<file path="src/rtl/led_share_sched.sv">
// led_share_sched: time-slice scheduler sharing 8 user LEDs among N_REQ
// requesters. Round-robin arbitration, grant bounded to SLOT_TICKS prescaler
// ticks, one idle (gnt=0) fairness cycle between consecutive grants.
//
// Ports:
//   hwclk    in   1          sole clock, rising edge
//   rst      in   1          synchronous active-high reset
//   req      in   N_REQ      level requests, bit i = requester i
//   pattern  in   8*N_REQ    requester i pattern on [8i+7:8i]
//   led      out  8          LED drive (registered)
//   gnt      out  N_REQ      one-hot grant (registered), zero when idle
//   busy     out  1          high while a grant is active (registered)
//
// Optional feature macro: LED_SHARE_IDLE_COUNT_EN
//   defined   -> idle LEDs show the top 8 prescaler bits (heartbeat)
//   undefined -> idle LEDs are dark (8'h00)
module led_share_sched #(
  parameter int unsigned N_REQ      = 4,
  parameter int unsigned PRESCALE_W = 18,
  parameter int unsigned SLOT_TICKS = 4
) (
  input  logic                 hwclk,
  input  logic                 rst,
  input  logic [N_REQ-1:0]     req,
  input  logic [8*N_REQ-1:0]   pattern,
  output logic [7:0]           led,
  output logic [N_REQ-1:0]     gnt,
  output logic                 busy
);

  localparam int unsigned IDX_W  = (N_REQ > 1) ? $clog2(N_REQ) : 1;
  localparam int unsigned SLOT_W = (SLOT_TICKS > 1) ? $clog2(SLOT_TICKS) : 1;
  localparam logic [SLOT_W-1:0] SLOT_LAST = SLOT_W'(SLOT_TICKS - 1);
  localparam logic [IDX_W-1:0]  LAST_RST  = IDX_W'(N_REQ - 1);

  typedef enum logic {IDLE = 1'b0, OWN = 1'b1} state_t;

  state_t                state, state_nxt;
  logic [PRESCALE_W-1:0] presc, presc_nxt;
  logic [SLOT_W-1:0]     slot, slot_nxt;
  logic [IDX_W-1:0]      last, last_nxt;
  logic [N_REQ-1:0]      gnt_nxt;
  logic                  busy_nxt;
  logic [7:0]            led_nxt;

  logic                  tick;
  logic                  any_req;
  logic [IDX_W-1:0]      winner;
  logic                  owner_req;
  logic [7:0]            owner_pat;
  logic [7:0]            idle_led;

  assign tick      = &presc;
  assign any_req   = |req;
  // Owner index is the last winner while in OWN.
  assign owner_req = req[last];
  assign owner_pat = pattern[int'(last)*8 +: 8];

  // Idle LED value.
`ifdef LED_SHARE_IDLE_COUNT_EN
  if (PRESCALE_W >= 8) begin : g_idle_wide
    assign idle_led = presc[PRESCALE_W-1 -: 8];
  end else begin : g_idle_narrow
    assign idle_led = 8'(presc);
  end
`else
  assign idle_led = 8'h00;
`endif

  // Round-robin search from last+1; scanning downward leaves the nearest hit.
  always_comb begin
    winner = '0;
    for (int i = int'(N_REQ); i >= 1; i--) begin
      if (req[(int'(last) + i) % int'(N_REQ)]) begin
        winner = IDX_W'((int'(last) + i) % int'(N_REQ));
      end
    end
  end

  // State and output registers.
  always_ff @(posedge hwclk) begin
    if (rst) begin
      state <= IDLE;
      presc <= '0;
      slot  <= '0;
      last  <= LAST_RST;
      gnt   <= '0;
      busy  <= 1'b0;
      led   <= 8'h00;
    end else begin
      state <= state_nxt;
      presc <= presc_nxt;
      slot  <= slot_nxt;
      last  <= last_nxt;
      gnt   <= gnt_nxt;
      busy  <= busy_nxt;
      led   <= led_nxt;
    end
  end

  // Next-state and next-output logic.
  always_comb begin
    state_nxt = state;
    presc_nxt = presc + PRESCALE_W'(1);
    slot_nxt  = slot;
    last_nxt  = last;
    gnt_nxt   = gnt;
    busy_nxt  = busy;
    led_nxt   = led;

    case (state)
      IDLE: begin
        led_nxt  = idle_led;
        slot_nxt = '0;
        gnt_nxt  = '0;
        busy_nxt = 1'b0;
        if (any_req) begin
          state_nxt = OWN;
          gnt_nxt   = N_REQ'(1) << winner;
          busy_nxt  = 1'b1;
          last_nxt  = winner;
        end
      end
      OWN: begin
        led_nxt = owner_pat;
        if (tick) slot_nxt = slot + SLOT_W'(1);
        // Release or slot expiry both hand back to IDLE for the fairness gap.
        if (!owner_req || (tick && (slot == SLOT_LAST))) begin
          state_nxt = IDLE;
          gnt_nxt   = '0;
          busy_nxt  = 1'b0;
        end
      end
      default: begin
        state_nxt = IDLE;
      end
    endcase
  end

endmodule

</file>
<file path="config.mk">
export PLATFORM = ihp-sg13g2
export DESIGN_NAME = led_share_sched
export DESIGN_NICKNAME = d
export VERILOG_FILES = /design/src/rtl/led_share_sched.sv
export SDC_FILE = /design/constraint.sdc
export NUM_CORES = 1
export LEC_CHECK = 0
export ABC_AREA = 1
export ABC_CLOCK_PERIOD_IN_PS = 1900
export BUFFER_PORTS_ARGS = -buffer_cell sg13g2_buf_4
export CAP_MARGIN = 20
export CORE_ASPECT_RATIO = 0.6
export CORE_MARGIN = 20
export CORE_UTILIZATION = 45
export DETAILED_ROUTE_END_ITERATION = 10
export PLACE_DENSITY_LB_ADDON = 0.08
export SYNTH_ARGS = -nofsm -noshare
export SYNTH_HDL_FRONTEND = slang
export SYNTH_SLANG_ARGS = --single-unit
</file>
<file path="constraint.sdc">
create_clock -name hwclk -period 1.9 [get_ports hwclk]
set_input_delay 0.285 -clock hwclk [delete_from_list [all_inputs] [get_ports hwclk]]
set_output_delay 0.285 -clock hwclk [all_outputs]
set_load 0.1 [all_outputs]
</file>
==> impl_metrics.csv <==
group,metric,value,unit
floorplan,well_tap_count,0,
floorplan,rows,17,
grt,grt_pass1_vias,1849,
routing,wl,6590,um
grt,grt_pass1_wl,10700,um
power,peakVddDrop,3.78,mV
floorplan,start_util,47.7,%
routing,detail-route-antenna-nets,0,
synthesis,ys_top_cells_by_area,"dfrbpq_1, a21oi_1, nand2_1",
clock_network,cts.reportedPaths.clkPinSlew,40,ps
sta,clock_skew,5.58,ps
setup_path,crit_path_end_kind,"register",
sta,maxSlewHeadroom,90.7,%
setup_path,cp_max_fo,3,
placement,dp_slack,54.0,ps
sta,drv_fanout,0,
placement,placed_area,0.00446,mm^2
grt,grt_overflow_total,0,
setup_path,crit_required,1990,ps
synthesis,synth_top_area_share,51.2,%
power,p_clk_share,15.6,%
clock_network,cts.sinks,36,
setup_path,reg2regPathDepth,13,
placement,portBuffers,50,
sta,fmax,0.555,GHz
final_layout,fin_area,0.00470,mm^2
synthesis,syn_inst,243,
routing,vias_per_cell,4.98,
power,switchingPower,707,uW
routing,drcViolationCount,0,
outcome,status,"finished clean",
clock_network,tritoncts,"done",
clock_network,root_buffer,"buf_4",
clock_network,cts_hold_buf,0,
synthesis,synth_area,0.00344,mm^2
sta,fin_crit_sh,94.8,%
power,power.total,2.26,mW
placement,hpwlAfterDp,5410,um
floorplan,die_h,108,um
sta,setup_viol,0,
power,leakage,180,nW
min_path,whs_path_depth,2,
floorplan,ios,51,
routing,wl_per_cell,18.5,um
grt,grt_start_max_net_pins,9,
routing,first_iter_violations,57,
clock_network,cts_buffers,9,
routing,num_vias,1772,
final_layout,num_antenna_cells,0,
sta,tightest_slew,232,ps
floorplan,dieArea,0.0165,mm^2
floorplan,core-area,0.00722,mm^2
power,p_comb_share,32.6,%
sta,hold_viol,0,
setup_path,rrSetupSlack,100,ps
final_layout,final_common_cell,"buf_4",
final_layout,area_growth,36.5,%
synthesis,yosysWarnings,1,
clock_network,insertion_delay,220,ps
routing,drt_pre_antenna_iters,4,
power,power.density,481,mW/mm^2
setup_path,criticalPathCategory,"reg2reg",
grt,track_usage,5.85,%
setup_path,crit_path_start_kind,"register",
sta,slew_viol_final,0,
synthesis,synth_area_leader_cell,"dfrbpq_1",
synthesis,synthDistinctLibCells,17,
synthesis,postSynthAreaPerCell,14.2,um^2
sta,timing.final.crit_period,1800,ps
grt,antenna_found_initial,0,
final_layout,drive_above_1_share,19.7,%
power,p_int,1.56,mW
synthesis,synth-seq-cells,36,
final_layout,fill_cells,393,
final_layout,final_nets,392,
clock_network,clockBufferDepth,2,
sta,fin_ws,98.7,ps
power,sw_frac_of_total,31.2,%
clock_network,cts_htree_levels,3,
min_path,min_path_type,"in2reg",
setup_path,crit_arrival,1890,ps
synthesis,yosysSeqAreaShare,51.2,%
final_layout,layout_common_cells,"buf_4, inv_1, tiehi, dfrbpq_1",
power,pwr-share-seq,51.8,%
run,drv_cap,0,
placement,gp_congestion,0.507,
floorplan,die_w,153,um
registers in the layout, indices dropped and copies added, names as in the netlist:
name and cells:
led 8, state 1, last 2, gnt 4, busy 1, slot 2, presc 18
logic make-up after synthesis:
| family | after synthesis | synth area share (%) |
|---|---|---|
| buf+inv | 44 | 7.38 |
| flops | 36 | 51.2 |
| simple gates | 121 | 30.2 |
| other cells | 1 | 0.211 |
| compound gates | 40 | 10.5 |
| xor+xnor | 1 | 0.421 |
per-stage QoR:
step / std cells / TNS, ps / hold slack [ps] / util [%]
after global routing: 356 / -50.4 / 191 / 65.1
after global placement: 333 / 0 / 272 / 61.8
after detailed placement: 333 / 0 / 281 / 61.8
after CTS: 346 / 0 / 206 / 63.9
final: 356 / 0 / 215 / 65.1
after floorplan: 278 / 0 / 259 / -
layout make-up:
cell class              count  area, um^2  area share (%)
flip-flops and latches     36        1770            37.6
multi-input cells         162        1430            30.3
repair buffers             73         896            19.1
tie cells                  36         261            5.56
inverters                  36         196            4.17
clock buffers               9         131            2.78
clock inverters             4        21.8           0.463
power groups by stage:
| stage | registers (mW) | clock network, mW | logic (mW) |
|---|---|---|---|
| finish | 1.17 | 0.354 | 0.737 |
| global route | 1.18 | 0.402 | 0.811 |
| CTS | 1.17 | 0.367 | 0.737 |
| detailed placement | 1.18 | 0 | 0.735 |
| global placement | 1.18 | 0 | 0.723 |
| floorplan | 1.36 | 0 | 0.347 |
what timing repair did:
action	in CTS	in global routing
setup endpoints to repair	0	8
gates resized for setup	0	5
setup buffers	0	10
metal layers:
layer	global-route usage, %	vias up	wire length, um
Metal5	0	-	0
Metal2	14.7	769	3530
Metal4	0	0	45
Metal1	-	997	-
Metal3	9.53	6	3010
critical path: stages, from the launching register on:
cell      delay, ps
dfrbpq_2        200
nand2_2          50
nor3_2          150
nand4_1         220
nor3_2          160
nand3_1         160
nor3_2          130
nand3_1         140
nor3_2          120
buf_2           110
nand2_2          60
nor2b_2          60
nor2b_1          40
nor3_1           70
path summary, 6_finish.rpt:
kind / start / to
hold reg to reg: presc[7] / presc[7]
hold / removal: rst / presc[14]
setup / recovery: presc[0] / slot[1]
setup reg to reg: presc[0] / slot[1]
Yosys cell counts:
library cell,number
nand3b_1,2
tiehi,1
buf_1,8
nor3_2,4
dfrbpq_1,36
nand2_1,28
nor2b_1,3
a21oi_1,27
nand2b_1,17
o21ai_1,13
xnor2_1,1
inv_1,36
nand2_2,1
nor3_1,20
nand4_1,2
nand3_1,18
nor2_1,26
Power figures use the tool's default switching activity.
